## config.mk

```make
export PLATFORM = asap7
export DESIGN_NAME = pong_score_keeper
export DESIGN_NICKNAME = d
export VERILOG_FILES = /design/src/rtl/pong_pkg.sv /design/src/rtl/score_flash_timer.sv /design/src/rtl/pong_score_keeper.sv
export SDC_FILE = /design/constraint.sdc
export NUM_CORES = 1
export LEC_CHECK = 0
export ABC_AREA = 1
export BUFFER_PORTS_ARGS = -buffer_cell BUFx4_ASAP7_75t_R
export CAP_MARGIN = 20
export CORE_AREA = 2 2 11.4 11.6
export CORNER = TC
export CTS_BUF_LIST = BUFx4_ASAP7_75t_R
export DETAILED_ROUTE_END_ITERATION = 10
export DIE_AREA = 0 0 13.4 13.6
export SLEW_MARGIN = 0
export SYNTH_ARGS = -nofsm -noshare
export SYNTH_HDL_FRONTEND = slang
export SYNTH_SLANG_ARGS = --single-unit
```

## constraint.sdc

```tcl
# times in ps, capacitances in fF
create_clock -name i_CLK -period 450 [get_ports i_CLK]
set_input_delay 22.5 -clock i_CLK [delete_from_list [all_inputs] [get_ports i_CLK]]
set_output_delay 22.5 -clock i_CLK [all_outputs]
set_load 10 [all_outputs]
```

## src/rtl/pong_pkg.sv

```systemverilog
// Shared encodings for the PONG score keeper: FSM states, winner codes, score width.
package pong_pkg;

    localparam int SCORE_W = 4;

    typedef enum logic [1:0] {
        IDLE = 2'd0,
        PLAY = 2'd1,
        OVER = 2'd2
    } state_t;

    typedef enum logic [1:0] {
        NONE = 2'b00,
        P1   = 2'b01,
        P2   = 2'b10
    } winner_t;

endpackage

```

## src/rtl/score_flash_timer.sv

```systemverilog
// Half-period timer for the winner's digit flash. While i_EN is low the timer
// is parked: counter at zero and o_FLASH at 1 (digit shown). While enabled,
// o_FLASH inverts once every FLASH_CYCLES clocks.
module score_flash_timer #(
    parameter int FLASH_CYCLES = 12500000
) (
    input  logic i_CLK,
    input  logic i_RST,
    input  logic i_EN,
    output logic o_FLASH
);

    localparam int CNT_W = (FLASH_CYCLES > 2) ? $clog2(FLASH_CYCLES) : 1;
    localparam logic [CNT_W-1:0] LAST = CNT_W'(FLASH_CYCLES - 1);

    logic [CNT_W-1:0] cnt;

    // Count enabled cycles; wrap and toggle on the last one of each half-period
    always_ff @(posedge i_CLK or posedge i_RST) begin
        if (i_RST) begin
            cnt     <= '0;
            o_FLASH <= 1'b1;
        end else if (!i_EN) begin
            cnt     <= '0;
            o_FLASH <= 1'b1;
        end else if (cnt == LAST) begin
            cnt     <= '0;
            o_FLASH <= ~o_FLASH;
        end else begin
            cnt     <= cnt + 1'b1;
        end
    end

endmodule

```

## src/rtl/pong_score_keeper.sv

```systemverilog
// PONG score keeper: start-edge detection, IDLE/PLAY/OVER game FSM, per-player
// scores, winner latch and the winner-digit flash in OVER.
module pong_score_keeper
    import pong_pkg::*;
#(
    parameter int WIN_SCORE    = 9,
    parameter int FLASH_CYCLES = 12500000
) (
    input  logic               i_CLK,
    input  logic               i_RST,
    input  logic               i_START,
    input  logic               i_P1_POINT,
    input  logic               i_P2_POINT,
    output logic [SCORE_W-1:0] o_P1_SCORE,
    output logic [SCORE_W-1:0] o_P2_SCORE,
    output logic               o_P1_DISP_EN,
    output logic               o_P2_DISP_EN,
    output logic               o_GAME_ACTIVE,
    output logic               o_SERVE,
    output logic [1:0]         o_WINNER
);

    localparam logic [SCORE_W-1:0] WIN_VAL = SCORE_W'(WIN_SCORE);

    state_t             state_q, state_d;
    winner_t            winner_q, winner_d;
    logic [SCORE_W-1:0] p1_q, p1_d, p2_q, p2_d, inc;
    logic               serve_q, serve_d;
    logic               active_q;
    logic               start_prev, armed;
    logic               start_edge;
    logic               flash_en, flash;

    // A start level already high when reset releases must not look like an
    // edge: 'armed' blocks edge detection until start_prev has sampled once.
    assign start_edge = armed & i_START & ~start_prev;

    // Start-edge history and arming flag
    always_ff @(posedge i_CLK or posedge i_RST) begin
        if (i_RST) begin
            start_prev <= 1'b0;
            armed      <= 1'b0;
        end else begin
            start_prev <= i_START;
            armed      <= 1'b1;
        end
    end

    // Next-state, score, winner and serve decode
    always_comb begin
        state_d  = state_q;
        winner_d = winner_q;
        p1_d     = p1_q;
        p2_d     = p2_q;
        serve_d  = 1'b0;
        inc      = (i_P1_POINT ? p1_q : p2_q) + 1'b1;
        if (start_edge) begin
            // Start wins over any point pulse and restarts from any state
            state_d  = PLAY;
            winner_d = NONE;
            p1_d     = '0;
            p2_d     = '0;
            serve_d  = 1'b1;
        end else begin
            case (state_q)
                PLAY: begin
                    // Simultaneous points cancel out; exactly one scores
                    if (i_P1_POINT ^ i_P2_POINT) begin
                        if (i_P1_POINT) p1_d = inc;
                        else            p2_d = inc;
                        if (inc == WIN_VAL) begin
                            state_d  = OVER;
                            winner_d = i_P1_POINT ? P1 : P2;
                        end else begin
                            serve_d  = 1'b1;
                        end
                    end
                end
                IDLE, OVER: ;
                default: state_d = IDLE;
            endcase
        end
    end

    // Game state and output registers
    always_ff @(posedge i_CLK or posedge i_RST) begin
        if (i_RST) begin
            state_q  <= IDLE;
            winner_q <= NONE;
            p1_q     <= '0;
            p2_q     <= '0;
            serve_q  <= 1'b0;
            active_q <= 1'b0;
        end else begin
            state_q  <= state_d;
            winner_q <= winner_d;
            p1_q     <= p1_d;
            p2_q     <= p2_d;
            serve_q  <= serve_d;
            active_q <= (state_d == PLAY);
        end
    end

    // Timer runs only on cycles that stay in OVER, so it starts counting the
    // cycle after entry and is parked on the same edge that leaves OVER.
    assign flash_en = (state_q == OVER) && (state_d == OVER);

    score_flash_timer #(
        .FLASH_CYCLES(FLASH_CYCLES)
    ) u_flash (
        .i_CLK  (i_CLK),
        .i_RST  (i_RST),
        .i_EN   (flash_en),
        .o_FLASH(flash)
    );

    assign o_P1_SCORE    = p1_q;
    assign o_P2_SCORE    = p2_q;
    assign o_WINNER      = winner_q;
    assign o_SERVE       = serve_q;
    assign o_GAME_ACTIVE = active_q;
    // flash is parked high outside OVER and winner_q is static inside it,
    // so each enable is a clean copy of a register.
    assign o_P1_DISP_EN  = (winner_q != P1) | flash;
    assign o_P2_DISP_EN  = (winner_q != P2) | flash;

endmodule

```

## asap7_excerpts/config.mk

```make
# Excerpt of asap7/config.mk
# A value set with ?= is a default, which the design's own settings replace.
export DONT_USE_CELLS          = *x1p*_ASAP7* *xp*_ASAP7*
export DONT_USE_CELLS          += SDF* ICG*
export IO_PLACER_H             ?= M4
export IO_PLACER_V             ?= M5
export PLACE_DENSITY ?= 0.60
export MIN_ROUTING_LAYER       ?= M2
export MIN_CLK_ROUTING_LAYER   ?= M4
export MAX_ROUTING_LAYER       ?= M7
```

## asap7_excerpts/tech.lef

```lef
# Excerpt of asap7/lef/asap7_tech_1x_201209.lef
LAYER M2
  TYPE ROUTING ;
  DIRECTION HORIZONTAL ;
  WIDTH 0.018 ;
  PITCH 0.045 0.036 ;
END M2
LAYER M3
  TYPE ROUTING ;
  DIRECTION VERTICAL ;
  PITCH 0.036 ;
  WIDTH 0.018 ;
END M3
LAYER M4
  TYPE ROUTING ;
  DIRECTION HORIZONTAL ;
  PITCH 0.048 ;
  WIDTH 0.024 ;
END M4
LAYER M5
  TYPE ROUTING ;
  DIRECTION VERTICAL ;
  PITCH 0.048 ;
  WIDTH 0.024 ;
END M5
LAYER M6
  TYPE ROUTING ;
  DIRECTION HORIZONTAL ;
  PITCH 0.064 ;
  WIDTH 0.032 ;
END M6
LAYER M7
  TYPE ROUTING ;
  DIRECTION VERTICAL ;
  PITCH 0.064 ;
  WIDTH 0.032 ;
  TYPE ROUTING ;
  DIRECTION VERTICAL ;
END M7
# Excerpt of asap7/lef/asap7sc7p5t_28_R_1x_220121a.lef
SITE asap7sc7p5t
  CLASS CORE ;
  SIZE 0.054 BY 0.270 ;
END asap7sc7p5t
```

## asap7_excerpts/setRC.tcl

```tcl
# Excerpt of asap7/setRC.tcl
# kohm/um and fF/um, for estimates until the routed wires are extracted.
set_layer_rc -layer M2 -resistance 4.62311E-02 -capacitance 1.84542E-01
set_layer_rc -layer M3 -resistance 3.63251E-02 -capacitance 1.53955E-01
set_layer_rc -layer M4 -resistance 2.03083E-02 -capacitance 1.89434E-01
set_layer_rc -layer M5 -resistance 1.93005E-02 -capacitance 1.71593E-01
set_layer_rc -layer M6 -resistance 1.18619E-02 -capacitance 1.76146E-01
set_layer_rc -layer M7 -resistance 1.25311E-02 -capacitance 1.47030E-01
set_wire_rc -signal -resistance 3.23151E-02 -capacitance 1.73323E-01
set_wire_rc -clock -resistance 5.13971E-02 -capacitance 1.44549E-01
```

## asap7_excerpts/cells.lib

```liberty
/* An excerpt, not the whole library; the values are those that the flow read. It holds, for a
   selection of cell families, the type with the most total area after synthesis (run 1). Some cells
   of the worst setup path after layout (run 1) are included. Some of that path's arcs have their
   delay table, in full. Units and nominal conditions, the same in each file, are given once. Other
   cells, attributes and tables are omitted. */
/* asap7/lib/NLDM/asap7sc7p5t_AO_RVT_TT_nldm_211120.lib.gz */
library (asap7sc7p5t_AO_RVT_TT_nldm_211120) {
  delay_model : table_lookup;
  capacitive_load_unit (1,ff);
  leakage_power_unit : "1pW";
  time_unit : "1ps";
  voltage_unit : "1V";
  nom_temperature : 25;
  nom_voltage : 0.7;
  operating_conditions (PVT_0P7V_25C) {
    process : 1;
    temperature : 25;
    voltage : 0.7;
  }
  cell (AOI21x1_ASAP7_75t_R) {
    area : 0.11664;
    leakage_power () {
      value : 126.959;
    }
    pin (Y) {
      direction : output;
      function : "(!A1 * !B) + (!A2 * !B)";
    }
    pin (A1) {
      direction : input;
      capacitance : 1.11252;
      rise_capacitance : 1.09883;
      fall_capacitance : 1.11252;
    }
    pin (A2) {
      direction : input;
      capacitance : 0.963289;
      rise_capacitance : 0.963289;
      fall_capacitance : 0.962465;
    }
    pin (B) {
      direction : input;
      capacitance : 1.13437;
      rise_capacitance : 1.13437;
      fall_capacitance : 1.1324;
    }
  }
}
/* asap7/lib/NLDM/asap7sc7p5t_INVBUF_RVT_TT_nldm_220122.lib.gz */
library (asap7sc7p5t_INVBUF_RVT_TT_nldm_211120) {
  lu_table_template (delay_template_7x7_x1) {
    variable_1 : input_net_transition;
    variable_2 : total_output_net_capacitance;
  }
  cell (INVx1_ASAP7_75t_R) {
    area : 0.04374;
    leakage_power () {
      value : 51.1588;
    }
    pin (Y) {
      direction : output;
      function : "!A";
    }
    pin (A) {
      direction : input;
      capacitance : 0.619928;
      rise_capacitance : 0.619928;
      fall_capacitance : 0.619647;
    }
  }
  cell (INVx2_ASAP7_75t_R) {
    area : 0.05832;
    pin (Y) {
      direction : output;
      function : "!A";
      timing () {
        related_pin : "A";
        timing_sense : negative_unate;
        timing_type : combinational;
        cell_fall (delay_template_7x7_x1) {
          index_1 ("5, 10, 20, 40, 80, 160, 320");
          index_2 ("1.44, 2.88, 5.76, 11.52, 23.04, 46.08, 92.16");
          values ( \
            "5.72438, 8.12161, 12.8499, 22.1735, 40.862, 78.2716, 153.012", \
            "7.30973, 9.83937, 14.5092, 23.8839, 42.5137, 79.938, 154.639", \
            "9.59509, 12.9774, 18.1067, 27.4291, 46.1422, 83.5147, 158.124", \
            "12.5998, 17.2747, 24.2315, 34.7631, 53.3924, 90.5851, 165.239", \
            "16.4394, 22.9061, 32.6405, 46.77, 67.9027, 104.956, 179.416", \
            "21.1929, 30.1373, 43.4081, 62.7872, 91.71, 134.283, 208.809", \
            "26.7563, 38.9331, 57.5861, 84.5454, 124.127, 182.486, 267.653" \
          );
        }
      }
    }
    pin (A) {
      direction : input;
      capacitance : 1.19281;
      rise_capacitance : 1.19281;
      fall_capacitance : 1.19161;
    }
  }
}
/* asap7/lib/NLDM/asap7sc7p5t_SEQ_RVT_TT_nldm_220123.lib */
library (asap7sc7p5t_SEQ_RVT_TT_nldm_220123) {
  lu_table_template (delay_template_7x7) {
    variable_1 : input_net_transition;
    variable_2 : total_output_net_capacitance;
  }
  cell (DFFASRHQNx1_ASAP7_75t_R) {
    area : 0.37908;
    leakage_power () {
      value : 288.555;
    }
    pin (QN) {
      direction : output;
      function : "IQN";
      timing () {
        related_pin : "CLK";
        timing_sense : non_unate;
        timing_type : rising_edge;
        cell_rise (delay_template_7x7) {
          index_1 ("5, 10, 20, 40, 80, 160, 320");
          index_2 ("0.72, 1.44, 2.88, 5.76, 11.52, 23.04, 46.08");
          values ( \
            "51.286, 56.4726, 65.0016, 79.1087, 103.387, 149.391, 240.437", \
            "53.0107, 58.1956, 66.7304, 80.8384, 105.117, 151.12, 242.151", \
            "56.3661, 61.5683, 70.0939, 84.197, 108.496, 154.343, 245.679", \
            "61.9452, 67.1315, 75.668, 89.7751, 114.05, 160.054, 251.087", \
            "69.8395, 75.034, 83.5705, 97.6775, 121.97, 167.944, 259.157", \
            "80.5917, 85.7686, 94.3048, 108.414, 132.658, 178.637, 269.669", \
            "94.6007, 99.7828, 108.309, 122.414, 146.703, 192.672, 283.54" \
          );
        }
      }
    }
    pin (CLK) {
      direction : input;
      capacitance : 0.462899;
      rise_capacitance : 0.462899;
      fall_capacitance : 0.461096;
    }
    pin (D) {
      direction : input;
      capacitance : 0.561679;
      rise_capacitance : 0.561679;
      fall_capacitance : 0.558755;
    }
    pin (RESETN) {
      direction : input;
      capacitance : 0.73979;
      rise_capacitance : 0.73979;
      fall_capacitance : 0.737324;
    }
    pin (SETN) {
      direction : input;
      capacitance : 1.07945;
      rise_capacitance : 1.07724;
      fall_capacitance : 1.07945;
    }
    ff (IQN,IQNN) {
      clear : "!SETN";
      clocked_on : "CLK";
      next_state : "!D";
      preset : "!RESETN";
    }
  }
}
/* asap7/lib/NLDM/asap7sc7p5t_SIMPLE_RVT_TT_nldm_211120.lib.gz */
library (asap7sc7p5t_SIMPLE_RVT_TT_nldm_211120) {
  lu_table_template (delay_template_7x7_x1) {
    variable_1 : input_net_transition;
    variable_2 : total_output_net_capacitance;
  }
  cell (NAND2x1_ASAP7_75t_R) {
    area : 0.08748;
    leakage_power () {
      value : 91.2355;
    }
    pin (Y) {
      direction : output;
      function : "(!A) + (!B)";
    }
    pin (A) {
      direction : input;
      capacitance : 0.990183;
      rise_capacitance : 0.990183;
      fall_capacitance : 0.953971;
    }
    pin (B) {
      direction : input;
      capacitance : 0.990331;
      rise_capacitance : 0.988843;
      fall_capacitance : 0.990331;
    }
  }
  cell (NOR2x1_ASAP7_75t_R) {
    area : 0.08748;
    leakage_power () {
      value : 82.0628;
    }
    pin (Y) {
      direction : output;
      function : "(!A * !B)";
      timing () {
        related_pin : "B";
        timing_sense : negative_unate;
        timing_type : combinational;
        cell_rise (delay_template_7x7_x1) {
          index_1 ("5, 10, 20, 40, 80, 160, 320");
          index_2 ("0.72, 1.44, 2.88, 5.76, 11.52, 23.04, 46.08");
          values ( \
            "8.21993, 11.1629, 16.8677, 28.0452, 50.4656, 95.2178, 184.709", \
            "9.71345, 12.7294, 18.3724, 29.6078, 52.0548, 96.8005, 186.4", \
            "12.2779, 15.8252, 21.623, 32.8967, 55.2697, 99.886, 189.438", \
            "15.6756, 20.4139, 27.8606, 39.4473, 61.8779, 106.531, 195.971", \
            "19.9003, 26.358, 36.3008, 51.8688, 75.5422, 120.47, 208.914", \
            "25.2662, 33.8815, 47.4124, 68.0857, 99.8104, 147.629, 237.408", \
            "31.9081, 43.0836, 61.2083, 89.1961, 132.093, 195.567, 292.277" \
          );
        }
      }
    }
    pin (A) {
      direction : input;
      capacitance : 1.00136;
      rise_capacitance : 0.963743;
      fall_capacitance : 1.00136;
    }
    pin (B) {
      direction : input;
      capacitance : 1.01718;
      rise_capacitance : 1.01718;
      fall_capacitance : 1.01471;
    }
  }
}
```

# Yosys cells after proc, flatten, opt, wreduce, memory -nomap -nowiden

Cells that the tools add are included.

Memory bits (writable): 0
Memories kept: 0
Output and inout port bits: 14
Bits of input ports: 5
Latch bits: 0
Register bits after elaboration: 41
ROM bits: 0

Shift operators: 0
Mux-type cells: 26
Order comparisons: 0
$add $sub $neg: 2
Bitwise gates (word level): 7
Reduce and logical (&&, ||, !) cells: 10
Multiply operators: 0
Divide/modulo/power cells: 0
Equal/unequal tests: 10

Operator list:

| operator                                               | count |
|---|---|
| two-way mux 24 bit                                     | 2 |
| two-way mux 4 bit                                      | 9 |
| adder 24 x 1 -> 24 bit (second input constant)         | 1 |
| equality test 24 bit (second input constant)           | 1 |
| two-way mux 2 bit                                      | 8 |
| AND reduction 3 bit                                    | 3 |
| nonzero test 2 bit                                     | 4 |
| two-way mux 1 bit                                      | 6 |
| adder 4 x 1 -> 4 bit (second input constant)           | 1 |
| equality test 2 x 1 -> 1 bit (second input constant)   | 2 |
| equality test 2 bit (second input constant)            | 2 |
| equality test 4 bit (second input constant)            | 1 |
| inequality test 2 x 1 -> 1 bit (second input constant) | 2 |
| inequality test 2 bit (second input constant)          | 2 |
| case mux 2 bit (2 select lines)                        | 1 |
| bitwise AND 1 bit                                      | 2 |
| zero test 2 bit                                        | 1 |
| NOT 1 bit                                              | 2 |
| OR 1 bit                                               | 2 |
| OR reduction 2 bit                                     | 1 |
| logical AND 1 bit                                      | 1 |
| bitwise XOR 1 bit                                      | 1 |

# Depth between registers and ports, before layout

Gate-level depths: netlist (run 1).

Word-level depth: 10
Gate-level depth with buffers: 9
Mapped depth without buffers: 8

# Cells and area by module

Synthesis (run 1) repeated with hierarchy kept, for this count alone.

Cell total of the unflattened synthesis: 301
Area, all modules: 39.585 um^2

By module, submodules not included:

| module            | seq. area each (um^2) | area an instance (um^2) | cells each | times used |
|---|---|---|---|---|
| score_flash_timer | 9.477                 | 25.500                  | 196        | 1 |
| pong_score_keeper | 5.686                 | 14.084                  | 105        | 1 |

# Worst setup path after synthesis (run 1)

Ideal clock, no wire load.

Kind: reg-to-reg
Start: register p1_q[0], in the netlist o_P1_SCORE[0]
End: register p2_q[2], in the netlist o_P2_SCORE[2]
Setup slack: 182.3 ps
Stages on the path, launching flop included: 8
Library setup time: 26.9 ps
Arrival time: 240.8 ps
Data required time: 423.1 ps
Path through: DFFASRHQNx1 > INVx1 > NAND2x1 > NAND2x2 > NAND2x2 > XOR2x2 > NAND2x1 > AOI21x1

Longest elaborated chain between the ends: 6

Ends and longest elaborated chain:

| item                     | line                    | source |
|---|---|---|
| start: declaration       | pong_score_keeper.sv:27 | `logic [SCORE_W-1:0] p1_q, p1_d, p2_q, p2_d, inc;` |
| start signal: assignment | pong_score_keeper.sv:97 | `p1_q <= p1_d;` |
| two-way mux 4 bit        | pong_score_keeper.sv:56 | `inc = (i_P1_POINT ? p1_q : p2_q) + 1'b1;` |
| adder 4 x 1 -> 4 bit     | pong_score_keeper.sv:56 |  |
| two-way mux 4 bit        | pong_score_keeper.sv:69 | `if (i_P1_POINT) p1_d = inc;` |
| two-way mux 4 bit        | pong_score_keeper.sv:68 | `if (i_P1_POINT ^ i_P2_POINT) begin` |
| two-way mux 4 bit        | pong_score_keeper.sv:65 | `case (state_q)` |
| two-way mux 4 bit        | pong_score_keeper.sv:57 | `if (start_edge) begin` |
| end signal: assignment   | pong_score_keeper.sv:98 | `p2_q <= p2_d;` |
| end: declaration         | pong_score_keeper.sv:27 |  |

No other way between the ends. The select of a mux whose other input is x is not followed.
A chain may end at the register's enable or synchronous reset.

# Worst setup path in the final report (run 1)

Start: register u_flash.cnt[16]
End: register u_flash.o_FLASH

Longest elaborated chain between the ends: 2

Ends and longest elaborated chain:

| item                                   | line                    | source |
|---|---|---|
| start: declaration                     | score_flash_timer.sv:16 | `logic [CNT_W-1:0] cnt;` |
| start signal: assignment               | score_flash_timer.sv:30 | `cnt <= cnt + 1'b1;` |
| equality test 24 bit                   | score_flash_timer.sv:26 | `end else if (cnt == LAST) begin` |
| inequality test 2 bit (no source line) | -                       |  |
| end signal: assignment                 | score_flash_timer.sv:28 | `o_FLASH <= ~o_FLASH;` |
| end: declaration                       | score_flash_timer.sv:10 | `output logic o_FLASH` |

No other way between the ends.

# Cells and area after synthesis (run 1), for the excerpt's cell types

Cells by type:

| cell                          | count | total area (um^2) |
|---|---|---|
| DFFASRHQNx1                   | 40    | 15.163 |
| NAND2x1                       | 49    | 4.287 |
| NOR2x1                        | 41    | 3.587 |
| AOI21x1                       | 16    | 1.866 |
| INVx1                         | 34    | 1.487 |
| INVx2                         | 4     | 0.233 |
| types not in the excerpt (27) | 96    | 11.620 |
| all cells                     | 280   | 38.243 |

# Worst setup path after layout (run 1), arc by arc

Loads are pin plus wire capacitance. Wire resistance can move a delay away from a plain table lookup.

Kind: reg-to-reg
Launch clock arrival: 56.0 ps

Arc by arc:

| cell        | pins      | transitions  | wire delay to the input (ps) | input slew (ps) | output load (fF) | arc delay (ps) |
|---|---|---|---|---|---|---|
| DFFASRHQNx1 | CLK to QN | rise to rise | 0.0                          | 24.0            | 6.46             | 88.1 |
| INVx2       | A to Y    | rise to fall | 0.5                          | 70.8            | 2.06             | 18.1 |
| NOR2x1      | B to Y    | fall to rise | 0.1                          | 21.6            | 1.23             | 15.1 |
| AND2x2      | B to Y    | rise to rise | 0.1                          | 19.3            | 1.33             | 23.6 |
| NAND3x1     | A to Y    | rise to fall | 0.1                          | 11.4            | 1.03             | 9.7 |
| OAI21x1     | A2 to Y   | fall to rise | 0.1                          | 15.0            | 23.23            | 98.9 |
| NAND2x1     | B to Y    | rise to fall | 1.5                          | 215.1           | 0.97             | 22.9 |
| NAND2x1     | A to Y    | fall to rise | 0.0                          | 37.3            | 0.66             | 20.2 |

Arrival time: 355.1 ps
Data required time: 487.5 ps
Setup slack: 132.4 ps

==> results.toml, run 1 <==
[routing]
drcViolationCount = 0
drt_iter0_drc = 30
detail-route-antenna-nets = 0
vias = 2352
avgRoutedWirePerCell_um = 1.48
vias_per_cell = 5.72
wl_um = 608
dr.pass1.iters = 2

[sta]
worst_pin_slew_ps = 215
slew_violations = 0
fin_crit_sh_pct = 70.6
hold_viol = 2
rsz0062_at_grt = "no"
max_freq_mhz = 3150
skew_ps = 3.65
finalSetupTns_ps = 0
finalSetupViolCount = 0
layout_min_cycle_time_ps = 318
hold_slack_ps = -0.954
max_slew_margin_pct = 32.7

[power_and_ir_drop]
peakVddDrop_v = 0.00247
pwr_density_cell_nw_per_um2 = 7720
leakagePower_nw = 27.3

[yosys]
avgSynthCellArea_um2 = 0.137
ys_async_sr_fraction_pct = 100
seq_area_frac_synth_pct = 39.6
yosys_most_used_dff = "DFFASRHQNx1"
synth-seq-cells = 40
synth_top_area_share_pct = 39.6
yosysTopAreaCell = "DFFASRHQNx1"
synthCells = 280
synth_top_cells_by_area = "DFFASRHQNx1 40%, NAND2x1 11%, NOR2x1 9.4%"
syn_area_um2 = 38.2
yosys_warnings = 1
synth_cell_type_count = 33

[status]
violations = "hold timing"
outcome = "complete, but fails checks"

[finish]
area_growth_pct = 14.8
nNetsFinal = 347
fin_util_pct = 51.2
antenna_cells = 0
layout-drive-gt1-share_pct = 21.3

[placed_design]
numPortBuffers = 18
dp_hpwl_um = 480
gp_congestion = 0.545

[setup_path]
crit_cells = 7
reg2reg_to = "u_flash.o_FLASH"
required_ps = 488
end_kind = "flip-flop"
worst-path-buf-inv = 1
crit_chain = "INVx2 > NOR2x1 > AND2x2 > NAND3x1 > OAI21x1 > NAND2x1 > NAND2x1"
rr_worst_depth = 7
max_stage_delay_ps = 99
crit_arrival_ps = 355
critPathKind = "flip-flop to flip-flop"
reg2reg_from = "u_flash.cnt[16]"
crit_fanout = 14
crit_family = "compound AO/OA/AOI/OAI gates"
slowest_stage = "OAI21x1"
crit_path_start_kind = "flip-flop"
r2r_slack_ps = 132
crit_path_frequent_cell = "NAND2x1"

[floorplan]
die_w_um = 13.4
ios = 19
die-height_um = 13.6
start_util_pct = 44.6
num_rows = 34
die_area_um2 = 182
core_region_area_um2 = 85.8

[clock_network]
cts_tree = "done"
numCtsBuffers = 5
root_buffer = "BUFx4"
clkSinkCount = 40
clk_latency_ps = 56
clk_pin_slew_worst_paths_ps = 24
clk_path_buf_depth = 2
postCtsSetupBuffers = 0
htree_num_levels = 2

[global_routing]
grt_max_degree = 27
grt_util_all_layers_pct = 4.34
grt_pass1_vias = 2221
grt_first_pass_wirelength_um = 1040
gr-total-overflow = 0

[job]
maxCapViolations = 0

[worst_hold_path]
holdCritPathClass = "input port to async pin"
registers in the layout, summed over array words and instances, names as in the netlist:
signal and cells:
o_WINNER 2, o_SERVE 1, u_flash.cnt 24, start_prev 1
o_GAME_ACTIVE 1, u_flash.o_FLASH 1, armed 1, state_q 1
o_P1_SCORE 4, o_P2_SCORE 4
worst reg2reg max path: stages, from the launching register on:
cell and delay [ps]:
DFFASRHQNx1 88, INVx2 19, NOR2x1 15, AND2x2 24, NAND3x1 10, OAI21x1 99
NAND2x1 24, NAND2x1 20
layer usage:
metal	track usage (%)	wire, um	vias to the layer above
M3	8.80	307	68
M7	0	0	-
M2	9.85	261	1319
M4	1.35	28	18
M1	-	-	947
M5	1.02	11	0
M6	0	0	0
area by class of cell:
class	instances	area (um2)
tie	41	1.79
clock buffer	7	0.714
fill	460	41.9
multi-input combinational	192	20.1
inverter	41	1.98
clock inverter	1	0.0583
sequential	40	15.2
timing repair buffer	21	2.07
tap	68	1.98
cell usage in the layout, fill, tap and decap left out, types with 4 or more instances in the layout:
master / n
AND2x2: 5
AND3x1: 10
AO21x1: 8
AOI21x1: 16
BUFx4: 25
DFFASRHQNx1: 40
INVx1: 34
INVx2: 5
NAND2x1: 49
NAND2x2: 7
NAND3x1: 4
NOR2x1: 41
NOR2x2: 9
NOR3x1: 4
OA21x2: 6
OAI21x1: 12
OR3x1: 8
TIEHIx1: 41
XOR2x2: 4
kinds of logic after synthesis:
family | count (synthesis) | synth area share, %
XOR/XNOR | 6 | 2.55
AO/OA/AOI/OAI | 44 | 12.6
AND/OR/NAND/NOR | 142 | 37.5
flip-flops | 40 | 39.6
other | 1 | 0.114
buffers and inverters | 47 | 7.59
where the power goes:
group | internal (mW) | switching [mW] | total (mW)
logic | 0.0546 | 0.120 | 0.175
clock network | 0.0285 | 0.0339 | 0.0625
registers | 0.0943 | 0.00718 | 0.101
total | 0.177 | 0.161 | 0.339
stage by stage:
step           setup WS, ps  instance area, um2  hold slack [ps]  power, mW  cells
4_1_cts                 132                43.9             1.10      0.342    411
6_report                132                43.9           -0.954      0.339    411
3_5_place_dp            128                43.0             36.5      0.280    401
2_1_floorplan           182                40.0             12.1      0.248    320
3_3_place_gp            132                43.0             36.4      0.280    401
5_1_grt                 115                43.9             1.36      0.352    411
repair_timing:
item	4_1_cts	5_1_grt
setup endpoints to repair	0	0
resized for setup	0	0
endpoints found under the hold margin	1	0
hold buffers	2	0
Yosys cell counts (5+ instances only):
cell type    number
AND3x1           10
DFFASRHQNx1      40
OAI21x1          12
AND2x2            5
OA21x2            6
NAND2x2           7
INVx1            34
AO21x1            8
OR3x1             8
AOI21x1          16
NOR2x1           41
NOR2x2            9
NAND2x1          49
worst max-delay path by stage:
stage,from,to,slack [ps]
6_report,u_flash.cnt[16],u_flash.o_FLASH,132
4_1_cts,u_flash.cnt[16],u_flash.o_FLASH,132
2_1_floorplan,o_P1_SCORE[0],o_P2_SCORE[2],182
3_3_place_gp,u_flash.cnt[16],u_flash.o_FLASH,132
3_5_place_dp,u_flash.cnt[16],u_flash.o_FLASH,128
5_1_grt,u_flash.cnt[16],u_flash.o_FLASH,115
No activity file was read; power rests on OpenSTA's default activity.
==> inputs of run 2 (changes only) <==
Clock period 450 ps to 306 ps, I/O delays scaled along.
==> run 2 against run 1 <==
Effect of this change: the flow now finishes without violations; wire length up 0.82%; combinational power rose by 47%; register-to-register slack worse by 96 ps; clock power is 44% higher; fmax up 18%; critical path depth unchanged; count of clock-buffer cells in the layout shrank 1; die area did not move; non-clock buffer count rose by 4; first-iteration DRC count rose by 67%; critical endpoint is now u_flash.cnt[17].
==> results.toml, run 2 (same netlist as run 1, synthesis figures left out) <==
[setup_path]
end_kind = "flip-flop"
crit_fanout = 11
crit_chain = "NOR2x2 > NAND2x2 > NOR2x2 > NAND2x2 > OAI21x1 > BUFx6f > AOI21x1"
max_stage_delay_ps = 75
rr_worst_depth = 7
reg2reg_from = "u_flash.cnt[0]"
crit_path_start_kind = "flip-flop"
critPathKind = "flip-flop to flip-flop"
setup.worst_path.start = "u_flash.cnt[0]"
required_ps = 345
slowest_stage = "DFFASRHQNx1"
crit_arrival_ps = 308

[routing]
detail-route-antenna-nets = 0
drcViolationCount = 0
vias = 2336
wl_um = 613
top_layer = "M5"
m4_length_um = 35
vias_per_cell = 5.63
m3_length_um = 293
dr.pass1.iters = 3
wl_m2_um = 273
avgRoutedWirePerCell_um = 1.48
drt_iter0_drc = 50

[power_and_ir_drop]
pwr_density_cell_nw_per_um2 = 11200
peakVddDrop_v = 0.00293
leakagePower_nw = 28.2

[clock_network]
cts_tree = "done"
numCtsBuffers = 5
hold_buffers = 4
root_buffer = "BUFx4"
htree_num_levels = 2
clk_pin_slew_worst_paths_ps = 24
cts-resized-gates = 0
clk_latency_ps = 58
postCtsSetupBuffers = 0
clk_path_buf_depth = 2
clkSinkCount = 40

[job]
maxCapViolations = 0

[finish]
area_growth_pct = 15.9
largest_reg_flops = 24
layout.cells.non_filler = 415
antenna_cells = 0
n_fill_cell = 462
nNetsFinal = 351
design_area_um2 = 44.3
regMostFlops = "u_flash.cnt"
fin_util_pct = 51.7
final_cell_mix = "49 x NAND2x1, 41 x NOR2x1, 41 x TIEHIx1"
final_common_cell = "NAND2x1"
layout-drive-gt1-share_pct = 22.2

[placed_design]
dp_hpwl_um = 489
gp_congestion = 0.542
post_dp_cell_area_um2 = 43.3
numPortBuffers = 18
place_inst = 403

[sta]
rsz0062_at_grt = "no"
finalSetupViolCount = 0
finalSetupTns_ps = 0
worst_pin_slew_ps = 139
fin_crit_sh_pct = 88.0
max_freq_mhz = 3710
layout_min_cycle_time_ps = 269
slew_violations = 0
hold_viol = 0
skew_ps = 3.51
max_slew_margin_pct = 56.7

[floorplan]
ios = 19
die_w_um = 13.4
die-height_um = 13.6
die_area_um2 = 182
num_rows = 34
core_region_area_um2 = 85.8
start_util_pct = 44.6

[global_routing]
grt_util_all_layers_pct = 4.43
grt_max_degree = 27
grt_first_pass_wirelength_um = 1050
grt_pass1_vias = 2208
gr-total-overflow = 0

[worst_hold_path]
holdCritPathClass = "input port to async pin"

[status]
outcome = "complete, no violations"
## run 2: cell types whose count changed in the layout (fill, tap and decap cells not counted)
cell / delta
BUFx6f: +2
BUFx2: +2
INVx3: +1
BUFx4: -1
## run 2: metal layers
metal | track usage, % | up-vias
M1 | - | 954
M2 | 10.4 | 1294
M3 | 8.48 | 68
M4 | 1.48 | 20
M5 | 1.15 | 0
M6 | 0 | 0
M7 | 0 | -
## run 2: area by class of cell
class	count	area, um2	share of cell area, %
clock inverter	2	0.131	0.296
timing repair buffer	25	2.51	5.66
clock buffer	6	0.612	1.38
inverter	41	1.98	4.48
tie	41	1.79	4.05
multi-input combinational	192	20.1	45.4
tap	68	1.98	4.48
sequential	40	15.2	34.2
## run 2: through the flow
step	power, mW	worst slack [ps]	hold slack, ps
2_1_floorplan	0.365	38.3	4.92
3_3_place_gp	0.413	37.7	29.9
3_5_place_dp	0.413	36.0	29.6
4_1_cts	0.503	38.0	13.3
5_1_grt	0.516	27.3	12.2
6_report	0.497	36.6	11.2
## run 2: where the power goes
group	internal, mW	leakage (nW)	switching [mW]
combinational	0.0811	21.1	0.177
clock	0.0376	0.844	0.0524
sequential	0.139	6.24	0.0103
## run 2: worst paths after layout
kind	end	slack (ps)
worst max-delay path	u_flash.cnt[17]	37
worst min-delay path	u_flash.cnt[17]	11
worst max register to register	u_flash.cnt[17]	37
worst min register to register	o_WINNER[1]	60
max in group asynchronous	u_flash.o_FLASH	196
min in group i_CLK	o_GAME_ACTIVE	13
## run 2: worst max-delay path, delay by kind of cell, from the launching register on
family | cells | cell delay, ps
DFF | 1 | 75
AOI/OAI and AO/OA | 2 | 41
buffers and inverters | 1 | 38
and+or+nand+nor | 4 | 91
==> inputs of run 3 (changes only) <==
Settings changed: ABC_AREA 1 to 0, CELL_PAD_IN_SITES_DETAIL_PLACEMENT set to 0, CELL_PAD_IN_SITES_GLOBAL_PLACEMENT set to 1, CORE_AREA 2 2 11.4 11.6 to 2 2 10.4 10.6, DIE_AREA 0 0 13.4 13.6 to 0 0 12.4 12.6, PLACE_DENSITY_LB_ADDON set to 0.1.
==> run 3 against run 2 <==
Effect of this change: die area down 14%; clock power down 6.9%; synthesized cell count down 28%; sequential power up 4%; critical path type unchanged; global-route usage down 0.26 points; non-clock buffer count up 13.
==> results.toml, run 3 <==
[setup_path]
crit_chain = "OR5x1 > OR4x1 > BUFx3 > OR4x1 > NAND2x1 > AND3x1"
critPathKind = "flip-flop to flip-flop"
crit_fanout = 6
rr_worst_depth = 6
crit_family = "simple AND/OR/NAND/NOR gates"
r2r_slack_ps = 7
crit_cells = 6
crit_arrival_ps = 338
required_ps = 344
crit_path_start_kind = "flip-flop"
worst-path-buf-inv = 1
max_stage_delay_ps = 63
slowest_stage = "DFFASRHQNx1"
crit_path_frequent_cell = "OR4x1"
end_kind = "flip-flop"

[sta]
finalSetupViolCount = 0
layout_min_cycle_time_ps = 299
max_freq_mhz = 3340
hold_viol = 0
worst_pin_slew_ps = 125
skew_ps = 4.08
slew_violations = 0
fin_crit_sh_pct = 97.8
max_slew_margin_pct = 61.0

[yosys]
syn_area_um2 = 30.5
yosys_most_used_dff = "DFFASRHQNx1"
yosys_warnings = 1
ys_async_sr_fraction_pct = 100
synthCells = 202
synth_top_cells_by_area = "DFFASRHQNx1 50%, AND3x1 6.9%, NAND2x1 5.4%"
yosysTopAreaCell = "DFFASRHQNx1"
yosysMostFrequentCell = "DFFASRHQNx1"
synth_cell_type_count = 28
avgSynthCellArea_um2 = 0.151
synthTopCellsByCount = "40 x DFFASRHQNx1, 24 x AND3x1, 20 x INVx1, 19 x NAND2x1, 17 x OR3x1"
synth-seq-cells = 40
seq_area_frac_synth_pct = 49.7
synth_top_area_share_pct = 49.7

[power_and_ir_drop]
pwr_density_cell_nw_per_um2 = 12200
leakagePower_nw = 27.1
peakVddDrop_v = 0.00343

[finish]
antenna_cells = 0
nNetsFinal = 284
layout-drive-gt1-share_pct = 29.4
final_common_cell = "TIEHIx1"
design_area_um2 = 37.6
fin_util_pct = 54.0
largest_reg_flops = 24
final_cell_mix = "41 x TIEHIx1, 40 x DFFASRHQNx1, 24 x AND3x1, 24 x BUFx4, 20 x INVx1"
area_growth_pct = 23.2
regMostFlops = "u_flash.cnt"
n_fill_cell = 397

[clock_network]
htree_num_levels = 2
root_buffer = "BUFx4"
clk_latency_ps = 56
clkSinkCount = 40
clk_pin_slew_worst_paths_ps = 24
clk_path_buf_depth = 2
cts_tree = "done"
numCtsBuffers = 5

[floorplan]
num_rows = 31
core_region_area_um2 = 69.6
die_w_um = 12.4
die_area_um2 = 156
start_util_pct = 43.8
ios = 19
die-height_um = 12.6

[routing]
avgRoutedWirePerCell_um = 1.53
m4_length_um = 35
drt_iter0_drc = 84
m3_length_um = 242
dr.pass1.iters = 4
detail-route-antenna-nets = 0
wl_m2_um = 225
vias_per_cell = 5.94
vias = 2024
wl_um = 522
drcViolationCount = 0

[status]
outcome = "complete, no violations"

[placed_design]
post_dp_cell_area_um2 = 36.3
numPortBuffers = 18
gp_congestion = 0.539
dp_hpwl_um = 395

[global_routing]
grt_util_all_layers_pct = 4.17
grt_first_pass_wirelength_um = 858
grt_pass1_vias = 1818
gr-total-overflow = 0
grt_max_degree = 16

[worst_hold_path]
holdCritPathClass = "input port to flip-flop"
holdPathStages = 3

[job]
maxCapViolations = 0
==> run 3: worst reg2reg max path, stage delays in order, from the launching register on <==
cell	delay [ps]
DFFASRHQNx1	63
OR5x1	54
OR4x1	51
BUFx3	29
OR4x1	46
NAND2x1	14
AND3x1	25
==> run 3: report_power, final <==
part           internal [mW]  leakage (nW)  switching (mW)
logic                 0.0821          20.3           0.137
clock network         0.0363         0.767          0.0474
registers              0.135          6.02          0.0203
==> run 3: area by class of cell <==
type / count / area, um2 / share of cell area, %
flip-flops and latches: 40 / 15.2 / 40.4
tie cells: 41 / 1.79 / 4.77
repair buffers: 38 / 3.54 / 9.43
clock inverters: 1 / 0.0583 / 0.155
clock buffers: 6 / 0.612 / 1.63
well taps: 62 / 1.81 / 4.81
multi-input cells: 133 / 13.7 / 36.5
inverters: 20 / 0.875 / 2.33
==> run 3: cells by family (layout without fill, tap and decap cells) <==
kind of cell	Yosys count	after routing	share of synthesized area, %
AO/OA/AOI/OAI	29	29	11.7
XOR/XNOR	8	8	4.25
buffers and inverters	28	65	5.26
flip-flops	40	40	49.7
other	1	41	0.143
AND/OR/NAND/NOR	96	96	29.0
==> run 3: per-layer routing <==
layer,track usage [%],part of all wire [%],vias to the layer above
M5,1.33,3.4,0
M3,7.83,46,75
M7,0,0,-
M6,0,0,0
M4,1.34,6.7,23
M2,9.93,43,1127
M1,-,-,799
==> run 3: worst paths after layout <==
kind                                 start         endpoint
max reg2reg                 u_flash.cnt[1]  u_flash.cnt[13]
min                             i_P1_POINT      o_WINNER[0]
max                         u_flash.cnt[1]  u_flash.cnt[13]
max in group asynchronous            i_RST   u_flash.cnt[9]
min in group asynchronous            i_RST    o_P2_SCORE[3]
min reg2reg                u_flash.cnt[13]  u_flash.cnt[13]
==> run 3: what timing repair did <==
action                                  4_1_cts  5_1_grt
endpoints found under the setup margin        1        5
hold endpoints to repair                     14        0
pin swaps                                     0        1
gates resized for setup                       1        1
hold buffers                                  3        0
setup buffers                                 0        4
==> run 3: metrics by stage <==
step | worst slack [ps] | setup TNS (ps) | power (mW) | cells | hold WS [ps]
CTS | 5.14 | 0 | 0.461 | 337 | 2.54
detailed placement | 2.80 | 0 | 0.378 | 327 | 31.2
finish | 6.77 | 0 | 0.457 | 341 | 3.95
global placement | 4.96 | 0 | 0.377 | 327 | 31.1
global route | -0.101 | -0.101 | 0.476 | 341 | 2.21
floorplan | -18.7 | -107 | 0.328 | 242 | 4.92
